`config.mk`:
```
export PLATFORM = ihp-sg13g2
export DESIGN_NAME = approx_mult_error_monitor_flat
export DESIGN_NICKNAME = d
export VERILOG_FILES = /design/src/rtl/approx_mult_error_monitor_if.sv /design/src/rtl/approx_mult_error_monitor.sv /design/src/flat_wrapper.sv
export SDC_FILE = /design/constraint.sdc
export NUM_CORES = 1
export LEC_CHECK = 0
export BUFFER_PORTS_ARGS = -buffer_cell sg13g2_buf_4
export CORE_ASPECT_RATIO = 0.6
export CORE_UTILIZATION = 60
export DETAILED_ROUTE_END_ITERATION = 8
export PLACE_DENSITY = 0.84
export SLEW_MARGIN = 40
export SYNTH_ARGS = -nofsm -noshare
export SYNTH_HDL_FRONTEND = slang
export SYNTH_SLANG_ARGS = --single-unit
```
`constraint.sdc`:
```
create_clock -name clk -period 6.16 [get_ports clk]
set_input_delay 0 -clock clk [delete_from_list [all_inputs] [get_ports clk]]
set_output_delay 0 -clock clk [all_outputs]
set_load 0.005 [all_outputs]
```
`src/rtl/approx_mult_error_monitor_if.sv`:
```
// Sample stream from an approximate multiplier under test: operands,
// approximate product and a valid/ready handshake.
interface approx_mult_error_monitor_if #(
    parameter int WIDTH = 8
);
    logic                 in_valid;
    logic                 in_ready;
    logic [WIDTH-1:0]     a;
    logic [WIDTH-1:0]     b;
    logic [2*WIDTH-1:0]   p_apprx;

    modport master (output in_valid, a, b, p_apprx, input in_ready);
    modport slave  (input in_valid, a, b, p_apprx, output in_ready);
endinterface

```
`src/rtl/approx_mult_error_monitor.sv`:
```
// Error-statistics monitor for an N-bit approximate multiplier.
// Forms the exact product, compares it with the streamed approximate
// product and accumulates error count, sum |ED| and max |ED| over a run
// of num_samples samples. Two-stage pipeline: exact product, then |ED|.
// Optional macro APPROX_MON_SIGNED_SUM_EN adds a saturating signed sum of
// (exact - p_apprx) for bias measurement.
module approx_mult_error_monitor #(
    parameter int WIDTH = 8,
    parameter int CNT_W = 24,
    parameter int SUM_W = 2*WIDTH+CNT_W
) (
    input  logic                        clk,
    input  logic                        rst_n,
    input  logic                        start,
    input  logic [CNT_W-1:0]            num_samples,
    approx_mult_error_monitor_if.slave  smp,
    output logic                        busy,
    output logic                        done,
    output logic [CNT_W-1:0]            sample_count,
    output logic [CNT_W-1:0]            err_count,
    output logic [SUM_W-1:0]            sum_ed_abs,
    output logic [2*WIDTH-1:0]          max_ed
`ifdef APPROX_MON_SIGNED_SUM_EN
    ,
    output logic signed [SUM_W:0]       sum_ed_signed
`endif
);
    localparam int PW = 2*WIDTH;
    // Adder wide enough that neither operand nor the carry is lost before saturation.
    localparam int AW = ((SUM_W > PW) ? SUM_W : PW) + 1;
    localparam logic [AW-1:0] SUM_MAX = AW'({SUM_W{1'b1}});

    typedef enum logic [1:0] {IDLE, RUN, DRAIN, DONE} state_t;

    state_t             state;
    logic [CNT_W-1:0]   n_lat;
    logic               ready_q;
    logic               accept;
    logic               clr;
    logic [2:1]         vld_pipe;
    logic [PW-1:0]      exact1;
    logic [PW-1:0]      papx1;
    logic [PW:0]        diff;
    logic [PW:0]        neg_diff;
    logic [PW-1:0]      abs2;
    logic               mis2;
    logic [AW-1:0]      sum_nxt;

    assign smp.in_ready = ready_q;
    assign accept       = smp.in_valid & ready_q;
    assign clr          = start && (state == IDLE);

    // Signed difference one bit wider than the product, so the sign is never lost.
    assign diff     = {1'b0, exact1} - {1'b0, papx1};
    assign neg_diff = -diff;
    assign sum_nxt  = AW'(sum_ed_abs) + AW'(abs2);

`ifdef APPROX_MON_SIGNED_SUM_EN
    localparam int SW = ((SUM_W > PW) ? SUM_W : PW) + 2;
    localparam logic signed [SW-1:0] SMAX = $signed({{(SW-SUM_W){1'b0}}, {SUM_W{1'b1}}});
    localparam logic signed [SW-1:0] SMIN = $signed({{(SW-SUM_W){1'b1}}, {SUM_W{1'b0}}});
    logic signed [PW:0]     sed2;
    logic signed [SW-1:0]   ssum_nxt;
    assign ssum_nxt = $signed({{(SW-SUM_W-1){sum_ed_signed[SUM_W]}}, sum_ed_signed})
                    + $signed({{(SW-PW-1){sed2[PW]}}, sed2});
`endif

    // Run control: IDLE -> RUN -> DRAIN -> DONE, all outputs registered.
    always_ff @(posedge clk or negedge rst_n) begin
        if (!rst_n) begin
            state   <= IDLE;
            n_lat   <= '0;
            ready_q <= 1'b0;
            busy    <= 1'b0;
            done    <= 1'b0;
        end else begin
            done <= 1'b0;
            case (state)
                IDLE: if (start) begin
                    n_lat <= num_samples;
                    if (num_samples != '0) begin
                        state   <= RUN;
                        ready_q <= 1'b1;
                        busy    <= 1'b1;
                    end else begin
                        state <= DONE;
                        done  <= 1'b1;
                    end
                end
                RUN: if (accept && (sample_count + CNT_W'(1) == n_lat)) begin
                    ready_q <= 1'b0;
                    state   <= DRAIN;
                end
                // Stage 1 empty means stage 2 retires its last sample at this edge.
                DRAIN: if (!vld_pipe[1]) begin
                    state <= DONE;
                    busy  <= 1'b0;
                    done  <= 1'b1;
                end
                default: state <= IDLE;
            endcase
        end
    end

    // Two-stage datapath: exact product, then |ED| and mismatch flag.
    always_ff @(posedge clk or negedge rst_n) begin
        if (!rst_n) begin
            vld_pipe <= '0;
            exact1   <= '0;
            papx1    <= '0;
            abs2     <= '0;
            mis2     <= 1'b0;
`ifdef APPROX_MON_SIGNED_SUM_EN
            sed2     <= '0;
`endif
        end else begin
            vld_pipe[1] <= accept;
            vld_pipe[2] <= vld_pipe[1];
            exact1      <= PW'(smp.a) * PW'(smp.b);
            papx1       <= smp.p_apprx;
            abs2        <= diff[PW] ? neg_diff[PW-1:0] : diff[PW-1:0];
            mis2        <= (exact1 != papx1);
`ifdef APPROX_MON_SIGNED_SUM_EN
            sed2        <= $signed(diff);
`endif
        end
    end

    // Statistics: cleared on accepted start, updated as samples leave stage 2.
    always_ff @(posedge clk or negedge rst_n) begin
        if (!rst_n) begin
            sample_count  <= '0;
            err_count     <= '0;
            sum_ed_abs    <= '0;
            max_ed        <= '0;
`ifdef APPROX_MON_SIGNED_SUM_EN
            sum_ed_signed <= '0;
`endif
        end else if (clr) begin
            sample_count  <= '0;
            err_count     <= '0;
            sum_ed_abs    <= '0;
            max_ed        <= '0;
`ifdef APPROX_MON_SIGNED_SUM_EN
            sum_ed_signed <= '0;
`endif
        end else begin
            if (accept) sample_count <= sample_count + CNT_W'(1);
            if (vld_pipe[2]) begin
                if (mis2 && (err_count != '1)) err_count <= err_count + CNT_W'(1);
                if (sum_nxt > SUM_MAX) sum_ed_abs <= '1;
                else                   sum_ed_abs <= sum_nxt[SUM_W-1:0];
                if (abs2 > max_ed)     max_ed <= abs2;
`ifdef APPROX_MON_SIGNED_SUM_EN
                if (ssum_nxt > SMAX)      sum_ed_signed <= $signed({1'b0, {SUM_W{1'b1}}});
                else if (ssum_nxt < SMIN) sum_ed_signed <= $signed({1'b1, {SUM_W{1'b0}}});
                else                      sum_ed_signed <= $signed(ssum_nxt[SUM_W:0]);
`endif
            end
        end
    end
endmodule

```
`src/flat_wrapper.sv`:
```
// flat-port wrapper written by rule: the top's interface ports become plain ports
module approx_mult_error_monitor_flat 
#(
    parameter int WIDTH = 8,
    parameter int CNT_W = 24,
    parameter int SUM_W = 2*WIDTH+CNT_W
)
  (clk, rst_n, start, num_samples, busy, done, sample_count, err_count, sum_ed_abs, max_ed, smp_in_valid, smp_a, smp_b, smp_p_apprx, smp_in_ready);
  approx_mult_error_monitor_if #(.WIDTH(WIDTH)) smp_i ();
  input  logic clk;
  input  logic rst_n;
  input  logic start;
  input  logic [CNT_W-1:0] num_samples;
  output logic busy;
  output logic done;
  output logic [CNT_W-1:0] sample_count;
  output logic [CNT_W-1:0] err_count;
  output logic [SUM_W-1:0] sum_ed_abs;
  output logic [2*WIDTH-1:0] max_ed;
  input wire logic [$bits(smp_i.in_valid)-1:0] smp_in_valid;
  input wire logic [$bits(smp_i.a)-1:0] smp_a;
  input wire logic [$bits(smp_i.b)-1:0] smp_b;
  input wire logic [$bits(smp_i.p_apprx)-1:0] smp_p_apprx;
  output wire logic [$bits(smp_i.in_ready)-1:0] smp_in_ready;
  assign smp_i.in_valid = smp_in_valid;
  assign smp_i.a = smp_a;
  assign smp_i.b = smp_b;
  assign smp_i.p_apprx = smp_p_apprx;
  assign smp_in_ready = smp_i.in_ready;
  approx_mult_error_monitor #(.WIDTH(WIDTH), .CNT_W(CNT_W), .SUM_W(SUM_W)) u_core (.clk(clk), .rst_n(rst_n), .start(start), .num_samples(num_samples), .smp(smp_i), .busy(busy), .done(done), .sample_count(sample_count), .err_count(err_count), .sum_ed_abs(sum_ed_abs), .max_ed(max_ed));
endmodule
```
# After elaboration in Yosys (flattened, before gate mapping)
# Cells that the tools add are included.
# totals
reg_bits	184
input_bits	60
out_inout_bits	107
wordCells	76
# op_classes
add_sub_neg	5
multipliers	1
order_cmp	2
eq_ne	9
mux	27
bitwise_logic	1
n_reduce_logical	17
# ops
op	n
24-bit 2-to-1 mux	5
40-bit 2-to-1 mux	3
16-bit 2-to-1 mux	4
24-bit by 1-bit adder with 24-bit output (second input constant)	2
40-bit by 16-bit adder with 41-bit output	1
41-bit by 40-bit > comparator with 1-bit output (second input constant)	1
24-bit equality test	1
24-bit != test (second input constant)	1
24-bit nonzero test	1
16-bit by 16-bit subtractor with 17-bit output	1
16-bit > comparator	1
8-bit by 8-bit multiplier with 16-bit output	1
16-bit != test	1
16-bit negation	1
2-bit nonzero test	6
2-bit 2-to-1 mux	4
4-bit AND reduction	2
1-bit 2-to-1 mux	7
2-bit != test (second input constant)	3
1-bit case mux with 2 select lines	3
2-bit case mux with 3 select lines	1
2-bit AND reduction	3
1-bit logical AND	3
3-bit AND reduction	1
other kinds (5)	5

# Logic depth before layout (Yosys ltp)
# Gate-level depths: netlist of run 1.
# depth
depth_word	5
ltp_mapped	22
mapped_depth_nobuf	16

# Worst setup path after synthesis of run 1
# No wires, ideal clock.
# synth_timing
kind	register to register
startpoint	register u_core.exact1[0]
endpoint	register u_core.abs2[5]
setup_ns	0.126
arrival_time_ns	2.191
required_time_ns	6.034
slack_ns	3.843
path_stages_with_launch	23
path_buffers	6
synth_period_minus_slack_ns	2.317
cell_sequence	dfrbpq_1 -> nand2b_1 -> buf_2 -> a21oi_1 -> o21ai_1 -> buf_2 -> o21ai_1 -> buf_2 -> nand3_1 -> nand4_1 -> nor4_1 -> nor3_2 -> nor2_1 -> nor2_1 -> nor2_1 -> o21ai_1 -> buf_2 -> nand3_1 -> and2_1 -> buf_2 -> buf_2 -> mux2_1 -> xnor2_1
# synth_via
elab_chain_cells	3
# synth_lines
item	line	source
start: declaration	approx_mult_error_monitor.sv:41	logic [PW-1:0] exact1;
start signal: assignment	approx_mult_error_monitor.sv:119	exact1 <= PW'(smp.a) * PW'(smp.b);
16-bit by 16-bit subtractor with 17-bit output *	approx_mult_error_monitor.sv:54	assign diff = {1'b0, exact1} - {1'b0, papx1};
16-bit negation	approx_mult_error_monitor.sv:55	assign neg_diff = -diff;
16-bit 2-to-1 mux *	approx_mult_error_monitor.sv:121	abs2 <= diff[PW] ? neg_diff[PW-1:0] : diff[PW-1:0];
end signal: assignment	approx_mult_error_monitor.sv:121	
end: declaration	approx_mult_error_monitor.sv:45	logic [PW-1:0] abs2;
# Mark *: on every way between the ends. The rest lies on a longest branch, timed or not.
# A chain may end at the register's enable or synchronous reset.

# Final worst setup path of run 1
# layout_timing
startpoint	register u_core.exact1[0]
endpoint	register u_core.abs2[2]
# Same word-level chain as after synthesis.

==> results.md, run 1 <==
* Ranking of synthesized cells by area: dfrbpq_1 (37%), xnor2_1 (7.4%), xor2_1 (5.4%), nor2_1 (5.2%), o21ai_1 (5.0%)
* CP delay by family, top: simple AND/OR/NAND/NOR gates
* Pwr dens at 185 mW/mm²
* Root buffer cell: buf_8
* Leakage Power at 915 nW
* HP Class: primary input to flop
* CP max FO at 8
* CP Buf/Inv Count at 1
* Cell Area, Placed at 0.0256 mm²
* Area growth syn-to-layout at 15.5%
* Fmax at approximately 340 MHz
* Fraction of layout cells with a size suffix above 1 at 11.9%
* Top FF cell, synth: dfrbpq_1
* Remaining antenna violation count at 0
* Placed Cells incl. Taps at ~1800
* Final count of negative-setup-slack endpoints at 0
* Design area at 0.0278 mm²
* Max-fanout violation count at 1
* Top cells by count, synth: dfrbpq_1 (184), nor2_1 (171), nand2_1 (159)
* Vias in the first global route at between 10000 and 15000
* Outcome: complete, but fails checks
* TritonCTS clock tree: done
* Sequential-to-total area share from yosys stat at 37.4%
* Worst-skew pair later-pin latency at between 0.3 and 0.4 ns
* Worst Tran Pin Value at 0.458 ns
* Failing checks: max-fanout violations
* Worst-path cell chain: nand2b_1, a21oi_1, o21ai_1, o21ai_1, nand4_1, nand4_1, nor4_1, nor3_2, nor2_1, nor2_1, nor2_1, o21ai_1, nand3_1, and2_1, buf_1, mux2_1, xor2_1
* Setup TNS at 0 ns
* Die ar. at 0.0559 mm²
* Final Hold Fails at 0
* First DRT Iteration DRCs at about 730
* Rel. slew slack at 81.7%
* Max Clock Skew at 0.0124 ns
* Largest net degree at the start of global routing at 17
* Setup CP Type: flop to flop
* Post-CTS setup buffers at 0
* Yosys reg bits at about 180
* Gp weighted congestion at 0.542
* Synthesized area per cell at 14.0 µm²
* Final worst-path cycle share at 48.4%
* Final min period at 2.98 ns
* Maxcap violations at 0
* Total GRT Usage at 11.7%
* CP Data Required Time at 6.41 ns
* # fillers at 1751
* TritonCTS buffer count at 49
* Cell with the most instances after synthesis: dfrbpq_1
* Post-Syn Nets at approximately 1800
* Total routed wirelength at 50000 µm
* Routed vias at between 10000 and 15000
* Post-layout util at 71.3%
* Final Power at 5.15 mW
* Grt ovf at 0
* Synthesized area at 0.0241 mm²
* Mapped Cells at 1726
* Drc violations at 0
* Deepest level of the CTS H-tree at 5
* Largest stage delay on the critical path at approximately 0.24 ns
* Fin cells at 1897
* Well Taps at 0
* Worst Setup Start Kind: flop
* First-pass GRT wire length at 79700 µm
* Nets at ~2000
* Peak VDD IR at 0.00370 V
* Yosys warns at 1
* Clk sinks at 184
* Port Buffers at 166
* Max Root-Sink Buffers at 3
* Inserted Diodes at 0
* Starting Density at a little over 60%
* Via density at 6.38
* Antenna violations before repair at 0
* Post-synthesis cell type count at 35
* Post-synth top area share at 37.4%
* Slowest CP cell: o21ai_1
* Critical Path End Type: flop
* Die Span Y at 190 µm
* Largest area contributor in the netlist: dfrbpq_1
* Count of pins over their slew limit at 0
* RSZ-0062 raised after global routing: no
* CORE AREA at 0.0390 mm²
* Worst EP arrival at 3.23 ns
* Clock Pin Slew Worst Setup and Hold Paths at 0.03 ns
* Wire length per cell at 26.4 µm
* I/O pins at about 170
* DRT Pass-1 Iters at 4
* Die width at 294 µm
* DP Wirelength at 37800 µm
* Row Count at 40
[per-stage QoR]
| stage | worst slack, ns | hold slack (ns) |
|---|---|---|
| 6_report | 3.18 | 0.0187 |
| 3_5_place_dp | 3.22 | 0.0921 |
| 5_1_grt | 2.88 | 0.0346 |
| 4_1_cts | 3.21 | 0.000239 |
| 3_3_place_gp | 3.30 | 0.0941 |
| 2_1_floorplan | 3.84 | 0.0322 |
[final timing paths]
check / start / end / slack (ns) / cells after the start
setup / recovery: u_core.exact1[0] / u_core.abs2[2] / 3.18 / 17
hold / removal: smp_b[5] / u_core.exact1[14] / 0.02 / 5
setup reg to reg: u_core.exact1[0] / u_core.abs2[2] / 3.18 / 17
hold reg to reg: u_core.vld_pipe[1] / u_core.vld_pipe[2] / 0.22 / 0
max in group asynchronous: rst_n / u_core.max_ed[5] / 4.52 / 8
min in group asynchronous: rst_n / u_core.n_lat[18] / 0.22 / 2
[worst register-to-register path: cells and delay by family (launching register included)]
kind | cells | stage delay (ns)
xor+xnor | 1 | 0.10
mux | 1 | 0.23
flops | 1 | 0.18
simple gates | 10 | 1.40
compound gates | 4 | 0.71
buf+inv | 1 | 0.23
[power breakdown]
part | internal [mW] | switching [mW]
logic | 0.848 | 0.823
registers | 2.06 | 0.262
clock network | 0.774 | 0.387
[cells in the final DEF (no fill, tap or decap), types with 19 or more instances in the layout]
| cell type | netlist | routed |
|---|---|---|
| nand2_1 | 159 | 159 |
| a221oi_1 | 28 | 28 |
| nor2b_1 | 48 | 48 |
| xor2_1 | 89 | 89 |
| buf_1 | 131 | 90 |
| and2_1 | 60 | 60 |
| mux2_1 | 38 | 38 |
| xnor2_1 | 123 | 123 |
| nand4_1 | 28 | 28 |
| dlygate4sd3_1 | 0 | 43 |
| buf_4 | 7 | 166 |
| o21ai_1 | 134 | 134 |
| inv_1 | 76 | 84 |
| nand3_1 | 58 | 58 |
| nor4_1 | 20 | 20 |
| a21oi_1 | 107 | 107 |
| buf_8 | 4 | 33 |
| nor2_1 | 171 | 171 |
| a22oi_1 | 25 | 25 |
| nor3_1 | 47 | 47 |
| nand2b_1 | 60 | 60 |
| and3_1 | 19 | 19 |
| dfrbpq_1 | 184 | 184 |
[logic make-up after synthesis]
group | after synthesis | share of synthesized area [%]
compound gates | 314 | 13.0
xor+xnor | 212 | 12.8
buf+inv | 261 | 8.25
flops | 184 | 37.4
mux | 38 | 2.86
simple gates | 717 | 25.7
[registers in the layout, indices dropped and copies added (netlist names)]
register and flops:
u_core.done 1, u_core.exact1 16, u_core.sum_ed_abs 40, u_core.mis2 1, u_core.busy 1, u_core.papx1 16
u_core.n_lat 24, u_core.vld_pipe 2, u_core.abs2 16, u_core.smp.in_ready 1, u_core.max_ed 16, u_core.sample_count 24
u_core.state 2, u_core.err_count 24
[per-layer routing]
layer	vias to the layer above	global-route usage [%]	wire [µm]
Metal5	-	0	1
Metal4	2	0.730	2290
Metal3	359	18.4	21700
Metal2	5557	28.5	26100
Metal1	6192	-	-
[what timing repair did]
action	4_1_cts	5_1_grt
gates resized for setup	0	0
endpoints found under the hold margin	48	0
hold buffers	43	0
[area by class of cell]
type                    count  area (µm²)  area share, %
multi-input cells        1281       13100           47.0
clock buffers              49        1500           5.40
repair buffers            299        3760           13.5
clock inverters             8        43.5          0.156
inverters                  76         414           1.49
flip-flops and latches    184        9010           32.4
Note: power is estimated with default switching activity, not from simulation.
==> run 2, diff against run 1 <==
- clock period: 6.16 -> 2.84 ns (I/O delays scaled with it)
==> results.md, run 2 (synthesis results as in run 1) <==
* I/O pins at 167 (unchanged)
* Fin cells at 1939 (was 1897)
* Setup TNS at 0 ns (unchanged)
* Design area at 0.0282 mm² (was 0.0278 mm²)
* Cell Area, Placed at 0.0258 mm² (was 0.0256 mm²)
* CP Buf/Inv Count at 0 (was 1)
* HP Class: primary input to flop (unchanged)
* CP Data Required Time at 3.08 ns (was 6.41 ns)
* Worst-skew pair later-pin latency at 0.38 ns (about the same)
* CP max FO at 7 (was 8)
* Most common cell after layout, fill and taps aside: dfrbpq_1 (unchanged)
* Metal2 GRT Util at 29.0% (was 28.5%)
* Final worst-path cycle share at 93.0% (was 48.4%)
* Most frequent CP cell: nand3_1
* Worst Tran Pin Value at 0.368 ns (was 0.458 ns)
* Peak VDD IR at 0.00804 V (was 0.00370 V)
* Failing checks: max-fanout violations (unchanged)
* Max Root-Sink Buffers at 3 (unchanged)
* # fillers at 1689 (was 1751)
* Pwr dens at 401 mW/mm² (was 185 mW/mm²)
* DP Wirelength at 39800 µm (was 37800 µm)
* Port Buffers at 166 (unchanged)
* Vias in the first global route at 12300 (was 12200)
* Count of pins over their slew limit at 0 (unchanged)
* Max Clock Skew at 0.0130 ns (was 0.0124 ns)
* Area growth syn-to-layout at 17.2% (was 15.5%)
* Outcome: complete, but fails checks (unchanged)
* Worst EP arrival at 2.88 ns (was 3.23 ns)
* DRT Pass-1 Iters at 5 (was 4)
* Root buffer cell: buf_8 (unchanged)
* Critical Path End Type: flop (unchanged)
* Metal4 Usage GRT at 0.499% (was 0.730%)
* Top reg by flops: u_core.sum_ed_abs (unchanged)
* Gp weighted congestion at 0.531 (was 0.542)
* Grt peak-use layer: Metal2 (unchanged)
* First DRT Iteration DRCs at 1046 (was 731)
* Worst-path cell chain: nand3_1, nor2_1, and2_1, nand3_1, nor2_1, and2_1, nand4_1, nor3_2, nand3_1, xnor2_1, nor4_1, nand3_1, nor2_1, nand2_1, o21ai_1 (was nand2b_1, a21oi_1, o21ai_1, o21ai_1, nand4_1, nand4_1, nor4_1, nor3_2, nor2_1, nor2_1, nor2_1, o21ai_1, nand3_1, and2_1, buf_1, mux2_1, xor2_1)
* Starting Density at 61.7% (unchanged)
* CORE AREA at 0.0390 mm² (unchanged)
* Wire length per cell at 26.8 µm (was 26.4 µm)
* Max-fanout violation count at 1 (unchanged)
* Final Hold Fails at 0 (unchanged)
* Inserted Diodes at 0 (unchanged)
* Die width at 294 µm (unchanged)
* Total GRT Usage at 12.0% (was 11.7%)
* Antenna violations before repair at 0 (unchanged)
* Final Power at 11.3 mW (was 5.15 mW)
* Die Span Y at 190 µm (unchanged)
* Routed vias at 12500 (was 12100)
* Metal3 usage at 19.5% (was 18.4%)
* Leakage Power at 905 nW (was 915 nW)
* Via density at 6.45 (was 6.38)
* Well Taps at 0 (unchanged)
* Largest net degree at the start of global routing at 17 (unchanged)
* Final count of negative-setup-slack endpoints at 0 (unchanged)
* Maxcap violations at 0 (unchanged)
* Fraction of layout cells with a size suffix above 1 at 12.8% (was 11.9%)
* First-pass GRT wire length at 81700 µm (was 79700 µm)
* Setup CP Type: flop to flop (unchanged)
* Die ar. at 0.0559 mm² (unchanged)
* Rel. slew slack at 85.3% (was 81.7%)
* Final min period at 2.64 ns (was 2.98 ns)
* Slowest CP cell: dfrbpq_1 (was o21ai_1)
* Worst Setup Start Kind: flop (unchanged)
* Remaining antenna violation count at 0 (unchanged)
* TritonCTS buffer count at 49 (unchanged)
* Fmax at 378 MHz (was 335 MHz)
* Largest stage delay on the critical path at 0.27 ns (was 0.24 ns)
* Total routed wirelength at 52000 µm (was 50000 µm)
* Placed Cells incl. Taps at 1821 (was 1797)
* TritonCTS clock tree: done (unchanged)
* Commonest non-fill, non-tap cells in the layout: dfrbpq_1 (184), nor2_1 (170), buf_4 (168) (was dfrbpq_1 (184), nor2_1 (171), buf_4 (166))
* Nets at 1993 (was 1951)
* CP delay by family, top: simple AND/OR/NAND/NOR gates (unchanged)
* Clk sinks at 184 (unchanged)
* Number of flip-flops in the largest register at 40 (unchanged)
* Clock Pin Slew Worst Setup and Hold Paths at 0.03 ns (about the same)
* Deepest level of the CTS H-tree at 5 (unchanged)
* Grt ovf at 0 (unchanged)
* Row Count at 40 (unchanged)
* Drc violations at 0 (unchanged)
==> run 2: cell types whose count changed in the layout (fill, tap and decap cells not counted), sizes merged <==
cell  change
buf      +42
==> run 2: layer usage <==
layer	wire [µm]	part of all wire (%)
Metal2	26500	51
Metal3	22900	44
Metal4	2510	4.8
Metal5	83	0.16
==> run 2: what timing repair did <==
action | CTS | global route
resized for setup | 2 | 7
setup buffers | 0 | 18
pin swaps | 0 | 10
hold buffers | 43 | 0
endpoints found under the setup margin | 13 | 55
endpoints found under the hold margin | 52 | 0
==> run 2: report_power, final <==
| part | internal, mW | total [mW] | switching [mW] |
|---|---|---|---|
| logic | 1.91 | 3.78 | 1.88 |
| clock network | 1.68 | 2.52 | 0.841 |
| registers | 4.46 | 5.01 | 0.554 |
| total | 8.04 | 11.3 | 3.27 |
==> run 2: area by class of cell <==
class,instances,area (µm²),share of cell area (%)
inverters,76,414,1.47
multi-input cells,1281,13200,46.6
flip-flops and latches,184,9010,31.9
clock buffers,49,1500,5.33
clock inverters,8,43.5,0.154
repair buffers,341,4110,14.5
==> run 2: path summary, 6_finish.rpt <==
path                                        start                 endpoint  slack, ns  cells past startpoint
setup / recovery           u_core.sample_count[4]          u_core.state[1]       0.20                     15
hold / removal                     smp_p_apprx[1]          u_core.papx1[1]        0.1                      2
setup reg to reg           u_core.sample_count[4]          u_core.state[1]       0.20                     15
hold reg to reg                u_core.vld_pipe[1]       u_core.vld_pipe[2]       0.22                      0
max in group asynchronous                   rst_n          u_core.papx1[1]       1.62                      6
min in group asynchronous                   rst_n  u_core.sample_count[15]       0.20                      2
==> run 2: worst register-to-register path, stage by stage, from the launching register on <==
cell	delay (ns)
dfrbpq_1	0.27
nand3_1	0.18
nor2_1	0.11
and2_1	0.17
nand3_1	0.14
nor2_1	0.14
and2_1	0.15
nand4_1	0.25
nor3_2	0.19
nand3_1	0.13
xnor2_1	0.14
nor4_1	0.18
nand3_1	0.22
nor2_1	0.10
nand2_1	0.08
o21ai_1	0.05
==> run 2: metrics by stage <==
| step | hold slack [ns] | utilization (%) | setup slack [ns] |
|---|---|---|---|
| after detailed placement | 0.0919 | 66.0 | -0.0527 |
| after global routing | 0.0646 | 72.3 | -0.00745 |
| final | 0.0998 | 72.3 | 0.198 |
| after CTS | 0.0718 | 71.8 | 0.0193 |
| after floorplan | 0.0322 | - | 0.523 |
| after global placement | 0.0934 | 66.0 | 0.0963 |
==> run 3, diff against run 2 <==
- RECOVER_POWER: default -> 50
==> results.md, run 3 (synthesis results as in run 1) <==
* DRT Pass-1 Iters at 5 (unchanged)
* Via density at 6.51 (was 6.45)
* Die width at 294 µm (unchanged)
* Drc violations at 0 (unchanged)
* Fraction of layout cells with a size suffix above 1 at 6.29% (was 12.8%)
* Worst EP arrival at 2.86 ns (was 2.88 ns)
* Design area at 0.0281 mm² (was 0.0282 mm²)
* Number of flip-flops in the largest register at 40 (unchanged)
* CP Data Required Time at 3.08 ns (about the same)
* Wire length per cell at 26.9 µm (was 26.8 µm)
* Max Clock Skew at 0.0126 ns (was 0.0130 ns)
* Die ar. at 0.0559 mm² (unchanged)
* CORE AREA at 0.0390 mm² (unchanged)
* Count of pins over their slew limit at 0 (unchanged)
* Worst-skew pair later-pin latency at 0.38 ns (about the same)
* Well Taps at 0 (unchanged)
* Commonest non-fill, non-tap cells in the layout: dfrbpq_1 (184), nor2_1 (170), nand2_1 (158) (was dfrbpq_1 (184), nor2_1 (170), buf_4 (168))
* Total GRT Usage at 12.0% (unchanged)
* Vias in the first global route at 12300 (unchanged)
* Final min period at 2.62 ns (was 2.64 ns)
* Clk sinks at 184 (unchanged)
* Deepest level of the CTS H-tree at 5 (unchanged)
* Worst Tran Pin Value at 0.378 ns (was 0.368 ns)
* First DRT Iteration DRCs at 1131 (was 1046)
* I/O pins at 167 (unchanged)
* Routed vias at 12600 (was 12500)
* Fin cells at 1939 (unchanged)
* Placed Cells incl. Taps at 1821 (unchanged)
* Port Buffers at 166 (unchanged)
* DP Wirelength at 39800 µm (unchanged)
* Final Hold Fails at 0 (unchanged)
* Final count of negative-setup-slack endpoints at 0 (unchanged)
* Peak VDD IR at 0.00803 V (was 0.00804 V)
* Nets at 1993 (unchanged)
* TritonCTS clock tree: done (unchanged)
* Worst R2R Start: u_core.sample_count[4] (unchanged)
* TritonCTS buffer count at 49 (unchanged)
* Setup CP Type: flop to flop (unchanged)
* CP max FO at 7 (unchanged)
* Fmax at 382 MHz (was 378 MHz)
* Final Power at 11.2 mW (was 11.3 mW)
* Root buffer cell: buf_8 (unchanged)
* WL Metal3 at 23000 µm (was 22900 µm)
* Hold path endpoint: u_core.exact1[15] (was u_core.papx1[1])
* Die Span Y at 190 µm (unchanged)
* Outcome: complete, but fails checks (unchanged)
* Area growth syn-to-layout at 16.7% (was 17.2%)
* Failing checks: max-fanout violations (unchanged)
* Hold_sp: smp_b[7] (was smp_p_apprx[1])
* Antenna violations before repair at 0 (unchanged)
* Starting Density at 61.7% (unchanged)
* Gp weighted congestion at 0.531 (unchanged)
* Leakage Power at 889 nW (was 905 nW)
* HP Class: primary input to flop (unchanged)
* Inserted Diodes at 0 (unchanged)
* Rel. slew slack at 84.9% (was 85.3%)
* Grt ovf at 0 (unchanged)
* Clock Pin Slew Worst Setup and Hold Paths at 0.03 ns (about the same)
* Worst Setup Start Kind: flop (unchanged)
* Cell Area, Placed at 0.0258 mm² (unchanged)
* Most common cell after layout, fill and taps aside: dfrbpq_1 (unchanged)
* First-pass GRT wire length at 81700 µm (unchanged)
* Top reg by flops: u_core.sum_ed_abs (unchanged)
* Row Count at 40 (unchanged)
* Total routed wirelength at 52100 µm (was 52000 µm)
* Remaining antenna violation count at 0 (unchanged)
* Pwr dens at 398 mW/mm² (was 401 mW/mm²)
* R2r endpoint: u_core.state[1] (unchanged)
* R2R Setup Slk at 0.22 ns (was 0.20 ns)
* Largest net degree at the start of global routing at 17 (unchanged)
* Final worst-path cycle share at 92.1% (was 93.0%)
* Maxcap violations at 0 (unchanged)
* Worst-case reg-to-reg path depth at 15 (unchanged)
* Metal2 wire length at 26200 µm (was 26500 µm)
* Metal4 routed WL at 2820 µm (was 2510 µm)
* Max-fanout violation count at 1 (unchanged)
* Max Root-Sink Buffers at 3 (unchanged)
* Worst hold path depth at 5 (was 2)
* Worst hold margin at 0.0924 ns (was 0.0998 ns)
* Critical Path End Type: flop (unchanged)
[run 3: cell count changes in the layout (fill, tap and decap cells not counted)]
| cell | change |
|---|---|
| buf_1 | +18 |
| buf_2 | -2 |
| buf_4 | -124 |
| dlygate4sd2_1 | +108 |
[run 3: critical path, stage by stage (launching register included)]
cell and delay [ns]:
dfrbpq_1 0.26, nand3_1 0.18, nor2_1 0.11, and2_1 0.17
nand3_1 0.13, nor2_1 0.14, and2_1 0.15, nand4_1 0.26
nor3_2 0.19, nand3_1 0.13, xnor2_1 0.14, nor4_1 0.18
nand3_1 0.22, nor2_1 0.10, nand2_1 0.08, o21ai_1 0.05
[run 3: routing by layer]
metal	part of all wire [%]	global-route usage, %	up-vias
Metal1	-	-	6274
Metal2	50	29.0	5816
Metal3	44	19.5	528
Metal4	5.4	0.499	14
Metal5	0.25	0.0310	-
[run 3: report_power, final]
group	switching (mW)	internal [mW]
clock network	0.843	1.68
registers	0.525	4.46
logic	1.88	1.81
[run 3: worst max path at each step]
stage,startpoint,endpoint
CTS,u_core.exact1[0],u_core.abs2[5]
global placement,u_core.abs2[1],u_core.sum_ed_abs[13]
global route,u_core.exact1[4],u_core.abs2[8]
floorplan,u_core.exact1[0],u_core.abs2[5]
finish,u_core.sample_count[4],u_core.state[1]
detailed placement,u_core.abs2[1],u_core.sum_ed_abs[14]
[run 3: layout make-up]
class | instances | area, µm²
Fill cell | 1706 | 10900
Multi-Input combinational cell | 1281 | 13200
Clock inverter | 8 | 43.5
Inverter | 76 | 414
Sequential cell | 184 | 9010
Clock buffer | 49 | 1500
Timing Repair Buffer | 341 | 3990
[run 3: metrics by stage]
step	setup TNS, ns	worst slack, ns	utilization (%)
after floorplan	0	0.523	-
after global routing	-0.00109	-0.00109	72.0
after CTS	0	0.0193	71.8
after global placement	0	0.0963	66.0
final	0	0.224	72.0
after detailed placement	-0.271	-0.0527	66.0
[run 3: timing repair]
action,in CTS,in global routing
setup buffers,0,18
resized for setup,2,7
pin swaps,0,10
hold buffers,43,0
endpoints found under the hold margin,52,0
cloned,0,0
setup endpoints to repair,13,55
